<file path="src/rtl/pkt_receiver.sv">
// Receives framed packets from a router output FIFO: header, payload bytes, then a parity byte.
// Latency: each byte appears on the outputs two cycles after the cycle in which it was read (re=1).
// Backpressure: no new reads while sink_ready is low; a byte already read is still presented; a long stall aborts the packet.
module pkt_receiver #(
  parameter logic [1:0]  PORT_ID    = 2'd0,
  parameter int unsigned WAIT_LIMIT = 29
) (
  input  logic        clk,
  input  logic        rst,
  input  logic        vld_in,
  input  logic [7:0]  data_in,
  input  logic        sink_ready,
  output logic        re,
  output logic        pkt_start,
  output logic [5:0]  pkt_len,
  output logic        pkt_addr_err,
  output logic [7:0]  pkt_data,
  output logic        pkt_data_valid,
  output logic        pkt_end,
  output logic        pkt_err,
  output logic        abort,
  output logic [15:0] pkt_count,
  output logic [7:0]  err_count,
  output logic        busy
);

  localparam int STALL_W = $clog2(WAIT_LIMIT + 1);
  localparam logic [STALL_W-1:0] STALL_LAST = STALL_W'(WAIT_LIMIT - 1);

  typedef enum logic [1:0] {S_IDLE, S_HDR, S_PAYLOAD, S_FLUSH} state_t;

  state_t               state_q, state_d;
  logic                 rd_pend_q, rd_pend_d;     // a read was issued last cycle, byte is on data_in now
  logic [6:0]           rd_cnt_q, rd_cnt_d;       // reads issued in this packet after the header
  logic [6:0]           rx_cnt_q, rx_cnt_d;       // bytes captured in this packet after the header
  logic [6:0]           rem_q, rem_d;             // len + 1 (payload plus parity byte)
  logic [7:0]           parity_q, parity_d;
  logic [STALL_W-1:0]   stall_q, stall_d;
  logic                 pkt_start_q, pkt_start_d;
  logic [5:0]           pkt_len_q, pkt_len_d;
  logic                 pkt_addr_err_q, pkt_addr_err_d;
  logic [7:0]           pkt_data_q, pkt_data_d;
  logic                 pkt_data_valid_q, pkt_data_valid_d;
  logic                 pkt_end_q, pkt_end_d;
  logic                 pkt_err_q, pkt_err_d;
  logic                 abort_q, abort_d;
  logic [15:0]          pkt_count_q, pkt_count_d;
  logic [7:0]           err_count_q, err_count_d;
  logic                 re_c;
  logic                 end_now;

  // Next-state, read enable, capture, parity, stall and counter logic
  always_comb begin
    state_d          = state_q;
    rd_cnt_d         = rd_cnt_q;
    rx_cnt_d         = rx_cnt_q;
    rem_d            = rem_q;
    parity_d         = parity_q;
    stall_d          = '0;
    pkt_start_d      = 1'b0;
    pkt_len_d        = pkt_len_q;
    pkt_addr_err_d   = pkt_addr_err_q;
    pkt_data_d       = pkt_data_q;
    pkt_data_valid_d = 1'b0;
    pkt_end_d        = 1'b0;
    pkt_err_d        = 1'b0;
    abort_d          = 1'b0;
    pkt_count_d      = pkt_count_q;
    err_count_d      = err_count_q;
    re_c             = 1'b0;
    end_now          = 1'b0;

    case (state_q)
      S_IDLE: begin
        re_c = vld_in & sink_ready;
        if (re_c) state_d = S_HDR;
      end
      S_HDR: begin
        pkt_start_d    = 1'b1;
        pkt_len_d      = data_in[7:2];
        pkt_addr_err_d = (data_in[1:0] != PORT_ID);
        parity_d       = data_in;
        rem_d          = {1'b0, data_in[7:2]} + 7'd1;
        rd_cnt_d       = '0;
        rx_cnt_d       = '0;
        state_d        = S_PAYLOAD;
      end
      S_PAYLOAD: begin
        re_c = vld_in & sink_ready & (rd_cnt_q < rem_q);
        if (re_c) rd_cnt_d = rd_cnt_q + 7'd1;
        if (rd_pend_q) begin
          if (rx_cnt_q + 7'd1 == rem_q) begin
            // Parity byte closes the packet
            end_now   = 1'b1;
            pkt_end_d = 1'b1;
            pkt_err_d = (data_in != parity_q);
            if ((data_in != parity_q) || pkt_addr_err_q) begin
              if (err_count_q != 8'hFF) err_count_d = err_count_q + 8'd1;
            end else begin
              if (pkt_count_q != 16'hFFFF) pkt_count_d = pkt_count_q + 16'd1;
            end
            state_d = S_IDLE;
          end else begin
            pkt_data_d       = data_in;
            pkt_data_valid_d = 1'b1;
            parity_d         = parity_q ^ data_in;
            rx_cnt_d         = rx_cnt_q + 7'd1;
          end
        end
      end
      S_FLUSH: begin
        if (!vld_in) state_d = S_IDLE;
      end
      default: state_d = S_IDLE;
    endcase

    // Stall timeout only while waiting to read; completing a packet takes priority
    if ((state_q == S_IDLE || state_q == S_PAYLOAD) && vld_in && !re_c) begin
      if (stall_q == STALL_LAST && !end_now) begin
        abort_d = 1'b1;
        if (err_count_q != 8'hFF) err_count_d = err_count_q + 8'd1;
        state_d = S_FLUSH;
      end else begin
        stall_d = stall_q + 1'b1;
      end
    end

    rd_pend_d = re_c;
  end

  // State and output registers, cleared asynchronously
  always_ff @(posedge clk or negedge rst) begin
    if (!rst) begin
      state_q          <= S_IDLE;
      rd_pend_q        <= 1'b0;
      rd_cnt_q         <= '0;
      rx_cnt_q         <= '0;
      rem_q            <= '0;
      parity_q         <= '0;
      stall_q          <= '0;
      pkt_start_q      <= 1'b0;
      pkt_len_q        <= '0;
      pkt_addr_err_q   <= 1'b0;
      pkt_data_q       <= '0;
      pkt_data_valid_q <= 1'b0;
      pkt_end_q        <= 1'b0;
      pkt_err_q        <= 1'b0;
      abort_q          <= 1'b0;
      pkt_count_q      <= '0;
      err_count_q      <= '0;
    end else begin
      state_q          <= state_d;
      rd_pend_q        <= rd_pend_d;
      rd_cnt_q         <= rd_cnt_d;
      rx_cnt_q         <= rx_cnt_d;
      rem_q            <= rem_d;
      parity_q         <= parity_d;
      stall_q          <= stall_d;
      pkt_start_q      <= pkt_start_d;
      pkt_len_q        <= pkt_len_d;
      pkt_addr_err_q   <= pkt_addr_err_d;
      pkt_data_q       <= pkt_data_d;
      pkt_data_valid_q <= pkt_data_valid_d;
      pkt_end_q        <= pkt_end_d;
      pkt_err_q        <= pkt_err_d;
      abort_q          <= abort_d;
      pkt_count_q      <= pkt_count_d;
      err_count_q      <= err_count_d;
    end
  end

  // Read enable is held off while reset is asserted so the FIFO is never popped during reset
  assign re             = re_c & rst;
  assign busy           = (state_q != S_IDLE);
  assign pkt_start      = pkt_start_q;
  assign pkt_len        = pkt_len_q;
  assign pkt_addr_err   = pkt_addr_err_q;
  assign pkt_data       = pkt_data_q;
  assign pkt_data_valid = pkt_data_valid_q;
  assign pkt_end        = pkt_end_q;
  assign pkt_err        = pkt_err_q;
  assign abort          = abort_q;
  assign pkt_count      = pkt_count_q;
  assign err_count      = err_count_q;

endmodule

</file>
<file path="config.mk">
export PLATFORM = asap7
export DESIGN_NAME = pkt_receiver
export DESIGN_NICKNAME = d
export VERILOG_FILES = /design/src/rtl/pkt_receiver.sv
export SDC_FILE = /design/constraint.sdc
export NUM_CORES = 1
export LEC_CHECK = 0
export BUFFER_PORTS_ARGS = -buffer_cell BUFx2_ASAP7_75t_R
export CORE_UTILIZATION = 44
export CORNER = TC
export DETAILED_ROUTE_END_ITERATION = 8
export PLACE_DENSITY = 0.77
export SYNTH_ARGS = -nofsm -noshare
export SYNTH_HDL_FRONTEND = slang
export SYNTH_SLANG_ARGS = --single-unit
</file>
<file path="constraint.sdc">
# times in ps, capacitances in fF
create_clock -name clk -period 680 [get_ports clk]
set_input_delay 102 -clock clk [delete_from_list [all_inputs] [get_ports clk]]
set_output_delay 102 -clock clk [all_outputs]
set_load 1 [all_outputs]
</file>
# [Word level (Yosys, flattened, before mapping)]
# Index checks and enable logic that the tools add are counted.
[op_classes] n_addsub=6 multipliers=0 n_div=0 magnitude_cmp=1 eq_ne=11 shift=0 n_mux=38 bitwise_logic=6 reduce_logical=15
[ops] cell="2-to-1 mux 8 bit" count=10
[ops] cell="one-hot mux 7 bit (2 select lines)" count=2
[ops] cell="2-to-1 mux 7 bit" count=3
[ops] cell="adder 16 x 1 -> 16 bit, second input constant" count=1
[ops] cell="!= test 16 bit, second input constant" count=1
[ops] cell="one-hot mux 8 bit (2 select lines)" count=1
[ops] cell="adder 7 x 1 -> 7 bit, second input constant" count=2
[ops] cell="2-to-1 mux 1 bit" count=12
[ops] cell="2-to-1 mux 2 bit" count=6
[ops] cell="2-to-1 mux 5 bit" count=2
[ops] cell="adder 8 x 1 -> 8 bit, second input constant" count=1
[ops] cell="!= test 8 bit" count=1
[ops] cell="!= test 8 bit, second input constant" count=1
[ops] cell="one-hot mux 2 bit (4 select lines)" count=1
[ops] cell="XOR 8 bit" count=1
[ops] cell="adder 6 x 1 -> 7 bit, second input constant" count=1
[ops] cell="== test 7 bit" count=1
[ops] cell="less-than comparator 7 bit" count=1
[ops] cell="!= test 2 bit, second input constant" count=3
[ops] cell="AND reduction 3 bit" count=2
[ops] cell="nonzero test 2 bit" count=3
[ops] cell="adder 5 x 1 -> 5 bit, second input constant" count=1
[ops] cell="== test 5 bit, second input constant" count=1
[ops] cell="AND reduction 5 bit" count=1
[ops] cell="other kinds (10)" count=18
[word_totals] ff_bits=81 latch_bits=0 ram_bits=0 rom_bits=0 inputBits=12 n_memories=0

# [Depth between registers and ports, before layout]
# Gate-level depths: netlist of run 1.
[depth] depth_word=9 mapped_depth=11

# [Worst setup path before layout of run 1]
# OpenSTA, ideal clock, no wires.
[synth_timing] kind="reg2reg" start="reg rx_cnt_q[0]" end="reg pkt_count_q[13] (netlist: pkt_count[13])" setup_ps=28.6 arrival_ps=409.8 t_required_ps=651.4 setup_slack_ps=241.5 path_stages_with_launch=11 n_path_buf=2 period_less_slack_ps=438.5 cell_sequence="DFFASRHQNx1 > OR5x1 > BUFx6f > OR3x1 > AO32x1 > OR3x2 > OR3x1 > BUFx6f > OR4x2 > NOR2x1 > XNOR2x1"
[synth_between] elab_chain_len=3
[synth_lines] item="start, declared" line="35" source="logic [6:0] rx_cnt_q, rx_cnt_d;"
[synth_lines] item="start signal, assigned" line="155" source="rx_cnt_q <= rx_cnt_d;"
[synth_lines] item="adder 7 x 1 -> 7 bit" line="92" source="if (rx_cnt_q + 7'd1 == rem_q) begin"
[synth_lines] item="== test 7 bit" line="92"
[synth_lines] item="AND reduction 5 bit (no line)"
[synth_lines] item="end signal, assigned" line="167" source="pkt_count_q <= pkt_count_d;"
[synth_lines] item="end, declared" line="47" source="logic [15:0] pkt_count_q, pkt_count_d;"
# Every way passes these cells.
# A chain may end at the register's enable or synchronous reset.

# [Worst setup path in the final report of run 1]
[layout_timing] start="reg state_q[1]" end="reg parity_q[3]"
[layout_between] elab_chain_len=3
[layout_lines] item="start, declared" line="32" source="state_t state_q, state_d;"
[layout_lines] item="start signal, assigned" line="152" source="state_q <= state_d;"
[layout_lines] item="== test 2 bit or == test 2 x 1 -> 1 bit (tied branches)" line="73" source="case (state_q)"
[layout_lines] item="!= test 2 bit (no line) or nonzero test 2 bit (tied branches)"
[layout_lines] item="AND reduction 3 bit (no line)"
[layout_lines] item="end signal, assigned" line="157" source="parity_q <= parity_d;"
[layout_lines] item="end, declared" line="37" source="logic [7:0] parity_q, parity_d;"
# Several ways; a longest one is shown, not always the timed one.

==> results of run 1 <==
final timing paths:
kind | start | to | slack [ps]
worst max register to register | state_q[1]$_DFF_PN0_ | parity_q[3]$_DFFE_PN0P_ | 170
max in group asynchronous | rst | rx_cnt_q[4]$_DFFE_PN0P_ | 483
min in group clk | pkt_count[15]$_DFFE_PN0P_ | pkt_count[14]$_DFFE_PN0P_ | 59
worst max-delay path | state_q[1]$_DFF_PN0_ | parity_q[3]$_DFFE_PN0P_ | 170
worst min register to register | pkt_count[15]$_DFFE_PN0P_ | pkt_count[14]$_DFFE_PN0P_ | 59
worst min-delay path | rst | pkt_count[1]$_DFFE_PN0P_ | 58
critical path, cell delays in order (launching register included):
cell and delay, ps:
DFFASRHQNx1 103, INVx1 44, NAND2x1 79, NOR2x1 37
OAI21x1 43, NAND2x1 88, OA211x2 73, OR3x1 30
state kept, by name, summed over array words and instances (netlist names):
signal	flops
abort	1
err_count	8
parity_q	8
pkt_addr_err	1
pkt_count	16
pkt_data	8
pkt_data_valid	1
pkt_end	1
pkt_err	1
pkt_len	6
pkt_start	1
rd_cnt_q	7
rd_pend_q	1
rem_q	7
rx_cnt_q	7
stall_q	5
state_q	2
area by class of cell:
class,count,area [um^2]
Inverter,72,3.15
Sequential cell,81,30.7
Timing Repair Buffer,58,4.24
Clock inverter,1,0.0875
Tap cell,88,2.57
Tie cell,81,3.54
Fill cell,697,68.0
Clock buffer,14,1.72
Multi-Input combinational cell,272,29.0
layer usage:
metal	global-route usage, %	vias to the layer above	wire length, um
M3	15.3	228	579
M4	3.42	28	124
M1	-	1637	-
M5	1.50	0	23
M2	16.6	2427	444
M6	0	0	0
M7	0	-	0
stage by stage:
step / utilization [%] / instance area [um^2] / cells
floorplan: - / 68.0 / 524
global placement: 51.2 / 73.2 / 652
detailed placement: 51.2 / 73.2 / 652
CTS: 52.5 / 75.1 / 667
global route: 52.5 / 75.1 / 667
finish: 52.5 / 75.1 / 667
cells in the final DEF (no fill, tap or decap), drive strengths merged:
| master | count |
|---|---|
| OR3 | 34 |
| AO221 | 1 |
| DFFASRHQN | 81 |
| NOR2 | 17 |
| AO22 | 4 |
| OR2 | 12 |
| OA21 | 19 |
| AO32 | 3 |
| AOI21 | 7 |
| NAND2 | 14 |
| INV | 73 |
| AND4 | 9 |
| OA22 | 2 |
| NAND3 | 1 |
| BUF | 72 |
| AND3 | 24 |
| OAI21 | 15 |
| XOR2 | 17 |
| OA211 | 8 |
| AO31 | 1 |
| OR4 | 8 |
| XNOR2 | 21 |
| NOR3 | 1 |
| AO21 | 30 |
| OR5 | 5 |
| TIEHI | 81 |
| AND2 | 19 |
logic make-up (layout without fill, tap and decap cells):
kind of cell,after synthesis,in the layout
flops,81,81
buf+inv,90,145
other cells,1,81
simple gates,144,144
compound gates,90,90
xor+xnor,38,38
power groups by stage:
stage / sequential [uW] / clock [uW] / combinational [uW]
2_1_floorplan: 195 / 0 / 170
3_3_place_gp: 203 / 0 / 191
3_5_place_dp: 204 / 0 / 195
4_1_cts: 200 / 94.6 / 196
5_1_grt: 203 / 98.4 / 206
6_report: 201 / 92.7 / 196
==> impl_metrics.env, run 1 <==
export IMPL_core_um2=143
export IMPL_cts_made_buffers=9
export IMPL_wl_um=1170
export IMPL_vias=4320
export IMPL_internal_power_uw=314
export IMPL_clkSlewWorstSetupHoldPaths_ps=25
export IMPL_switching_share_pct=35.8
export IMPL_grt_overflow_total=0
export IMPL_cp_data_arrival_time_ps=569
export IMPL_cp_end_kind="flop"
export IMPL_worst_ep_required_time_ps=739
export IMPL_drcViolationCount=0
export IMPL_die_w_um=14.1
export IMPL_rsz0062_at_grt="false"
export IMPL_avgSynthCellArea_um2=0.145
export IMPL_grt_first_pass_wirelength_um=1950
export IMPL_synth_area_top_cells="DFFASRHQNx1, INVx1, OR3x1, XOR2x2, AO21x1"
export IMPL_drive_gt1_share_pct=29.0
export IMPL_switchingPower_uw=175
export IMPL_synth_fa_ha_area_share_pct=0
export IMPL_ant_nets=0
export IMPL_cp_start_kind="flop"
export IMPL_p_per_area_nw_per_um2=6520
export IMPL_synth_cell_types=33
export IMPL_p_seq_share_pct=41.1
export IMPL_nets=587
export IMPL_htreeDepth=3
export IMPL_place_congestion=0.571
export IMPL_synth_most_common_cell="DFFASRHQNx1"
export IMPL_wl_per_cell_um=1.76
export IMPL_post_cts_setup_buffers=0
export IMPL_min_period_over_period_pct=74.9
export IMPL_clock_latency_ps=65
export IMPL_tritoncts="built"
export IMPL_die_y_um=14.1
export IMPL_grt_start_max_net_pins=48
export IMPL_synthTopCellsByCount="DFFASRHQNx1, INVx1, OR3x1, AO21x1, AND3x1"
export IMPL_viasPerCell=6.48
export IMPL_ios=58
export IMPL_num_antenna_cells=0
export IMPL_slew_viol_final=0
export IMPL_finalWorstSetupSlack_ps=170
export IMPL_dieArea_um2=199
export IMPL_cap_violations=0
export IMPL_tightest_slew_ps=171
export IMPL_fin_worst_skew_ps=4.95
export IMPL_post_route_min_period_ps=510
export IMPL_port_buffers=57
export IMPL_dp_slack_ps=178
export IMPL_async_reset_ff_share_pct=100
export IMPL_crit_type="flop to flop"
export IMPL_fmax_ghz=1.96
export IMPL_cts_hold_buf=0
export IMPL_irDropWorstVdd_uv=1830
export IMPL_synth_compound_area_share_pct=14.9
export IMPL_critPathMaxFanout=18
export IMPL_grt_pass1_vias=4114
export IMPL_syn_inst=444
export IMPL_pwr_share_clk_pct=18.9
export IMPL_clk_path_buf_depth=2
export IMPL_cts_resized=0
export IMPL_cts_sinks=81
export IMPL_drt_pre_antenna_iters=4
export IMPL_r2r_cells=7
export IMPL_synth_comb_area_leader="simple AND/OR/NAND/NOR gates"
export IMPL_hold_viol=0
export IMPL_yosys_area_share_simple_pct=20.6
export IMPL_ys_seq_area_share_pct=47.6
export IMPL_detail_route_iter0_violations=73
export IMPL_area_growth_pct=16.4
export IMPL_yosys_area_top_type_share_pct=47.6
export IMPL_slew_headroom_pct=46.5
export IMPL_grt_use_total_pct=7.53
export IMPL_hold_class="input pin to async pin"
export IMPL_dpl_hpwl_um=871
export IMPL_status="complete, no violations"
export IMPL_finalPower_uw=489
export IMPL_fin_setup_tns_ps=0
export IMPL_setup_viol=0
export IMPL_netlist_area_um2=64.5
export IMPL_pwr_share_comb_pct=40.0
export IMPL_ys_ff_latch=81
export IMPL_ys_flop_type="DFFASRHQNx1"
export IMPL_whs_ps=57.6
export IMPL_yosysWarnings=1
export IMPL_row_count=44
export IMPL_yosys_area_top_type="DFFASRHQNx1"
export IMPL_synth_xor_area_share_pct=9.59
export IMPL_cts_root_buffer="BUFx4"
export IMPL_start_util_pct=45.1
export IMPL_leakage_uw=0.0531
No activity file was read; power rests on OpenSTA's default activity.
==> run 2, diff against run 1 <==
Settings changed: PLACE_DENSITY 0.77 to 0.79.
Clock period 680 ps to 430 ps, I/O delays scaled along.
==> run 2 against run 1 <==
Compared with the run above: flip-flop and latch count did not move; largest cell class unchanged; critical path depth rose by 1; clock power rose by 60%; critical path type unchanged; combinational power rose by 70%; die area did not move; highest routed layer unchanged.
==> impl_metrics.env, run 2 (same netlist as run 1, synthesis figures left out) <==
export IMPL_r2r_cells=8
export IMPL_clkSlewWorstSetupHoldPaths_ps=25
export IMPL_row_count=44
export IMPL_post_route_min_period_ps=421
export IMPL_critPathMaxFanout=5
export IMPL_rsz0062_at_grt="false"
export IMPL_nets=603
export IMPL_cp_data_arrival_time_ps=467
export IMPL_ios=58
export IMPL_hold_viol=0
export IMPL_regToRegSetupSlack_ps=9
export IMPL_detail_route_iter0_violations=112
export IMPL_die_y_um=14.1
export IMPL_cp_common_cell="OR3x1"
export IMPL_port_buffers=57
export IMPL_slew_viol_final=0
export IMPL_drt_pre_antenna_iters=4
export IMPL_area_growth_pct=18.6
export IMPL_worst_ep_required_time_ps=476
export IMPL_cp_end_kind="flop"
export IMPL_hold_class="input pin to flop"
export IMPL_drive_gt1_share_pct=31.0
export IMPL_cpLargestDelayFamily="simple AND/OR/NAND/NOR gates"
export IMPL_htreeDepth=3
export IMPL_cts_sinks=81
export IMPL_clk_path_buf_depth=2
export IMPL_tightest_slew_ps=169
export IMPL_drcViolationCount=0
export IMPL_place_congestion=0.596
export IMPL_dpl_hpwl_um=893
export IMPL_grt_pass1_vias=4286
export IMPL_grt_use_total_pct=7.75
export IMPL_die_w_um=14.1
export IMPL_crit_type="flop to flop"
export IMPL_cap_violations=0
export IMPL_grt_start_max_net_pins=82
export IMPL_setup_viol=0
export IMPL_start_util_pct=45.1
export IMPL_wl_per_cell_um=1.76
export IMPL_fmax_ghz=2.37
export IMPL_endpoint="pkt_count[13]$_DFFE_PN0P_"
export IMPL_rr_endpoint="pkt_count[13]$_DFFE_PN0P_"
export IMPL_core_um2=143
export IMPL_final_util_pct=53.5
export IMPL_final_cell_mix="DFFASRHQNx1, TIEHIx1, INVx1"
export IMPL_fin_worst_skew_ps=4.70
export IMPL_clock_latency_ps=65
export IMPL_largest_reg_flops=16
export IMPL_p_per_area_nw_per_um2=10300
export IMPL_max_stage_delay_ps=74
export IMPL_viasPerCell=6.57
export IMPL_leakage_uw=0.0560
export IMPL_dieArea_um2=199
export IMPL_cts_made_buffers=9
export IMPL_min_period_over_period_pct=97.9
export IMPL_status="complete, no violations"
export IMPL_path_cells="OR5x1, OR3x1, AO32x1, OR3x2, OR3x1, OR4x2, NOR2x1, XNOR2x1"
export IMPL_startpoint="rx_cnt_q[2]$_DFFE_PN0P_"
export IMPL_wl_um=1200
export IMPL_cp_num_cells=8
export IMPL_cp_start_kind="flop"
export IMPL_tritoncts="built"
export IMPL_grt_first_pass_wirelength_um=1990
export IMPL_whs_ps=24.0
export IMPL_grt_overflow_total=0
export IMPL_cts_root_buffer="BUFx4"
export IMPL_timing_rr_start="rx_cnt_q[2]$_DFFE_PN0P_"
export IMPL_critical_path_slowest_cell="DFFASRHQNx1"
export IMPL_num_antenna_cells=0
export IMPL_ant_nets=0
export IMPL_vias=4479
export IMPL_slew_headroom_pct=47.2
export IMPL_path_buf_inv=0
export IMPL_irDropWorstVdd_uv=2660
## run 2: how the worst min path moves through the flow
stage,start,endpoint,cells past startpoint
after floorplan,rst,abort$_DFF_PN0_,0
after global placement,pkt_count[13]$_DFFE_PN0P_,pkt_count[13]$_DFFE_PN0P_,1
after detailed placement,err_count[7]$_DFF_PN0_,err_count[7]$_DFF_PN0_,1
after CTS,vld_in,state_q[0]$_DFF_PN0_,2
after global routing,vld_in,state_q[0]$_DFF_PN0_,2
final,vld_in,state_q[0]$_DFF_PN0_,2
## run 2: timing repair
item / CTS / global route
resized for setup: 0 / 1
hold buffers: 0 / 0
endpoints found under the setup margin: 0 / 5
setup buffers: 0 / 0
## run 2: final cells by class
class                      count  area (um^2)
timing repair buffer          74         5.70
tap                           88         2.57
sequential                    81         30.7
tie                           81         3.54
fill                         727         66.6
multi-input combinational    272         29.1
clock buffer                  13         1.71
inverter                      72         3.15
clock inverter                 1       0.0729
## run 2: through the flow
stage	cell area [um^2]	power [uW]	setup TNS (ps)	cells	worst slack [ps]
after global routing	76.5	820	0	682	1.10
after detailed placement	74.7	645	0	668	12.0
after floorplan	68.0	577	-12.8	524	-7.88
after global placement	74.7	639	0	668	17.6
after CTS	76.5	791	0	682	9.38
final	76.5	789	0	682	8.84
## run 2: power breakdown
part / switching, uW / internal (uW) / leakage (uW)
combinational: 159 / 174 / 0.0402
clock: 72.5 / 75.4 / 0.00231
sequential: 48.4 / 259 / 0.0135
total: 280 / 509 / 0.0560
## run 2: per-layer routing
metal	wire, um	global-route usage, %	vias up
M1	-	-	1669
M4	115	3.26	37
M2	433	16.5	2516
M5	27	1.94	0
M3	622	16.1	257
M7	0	0	-
M6	0	0	0
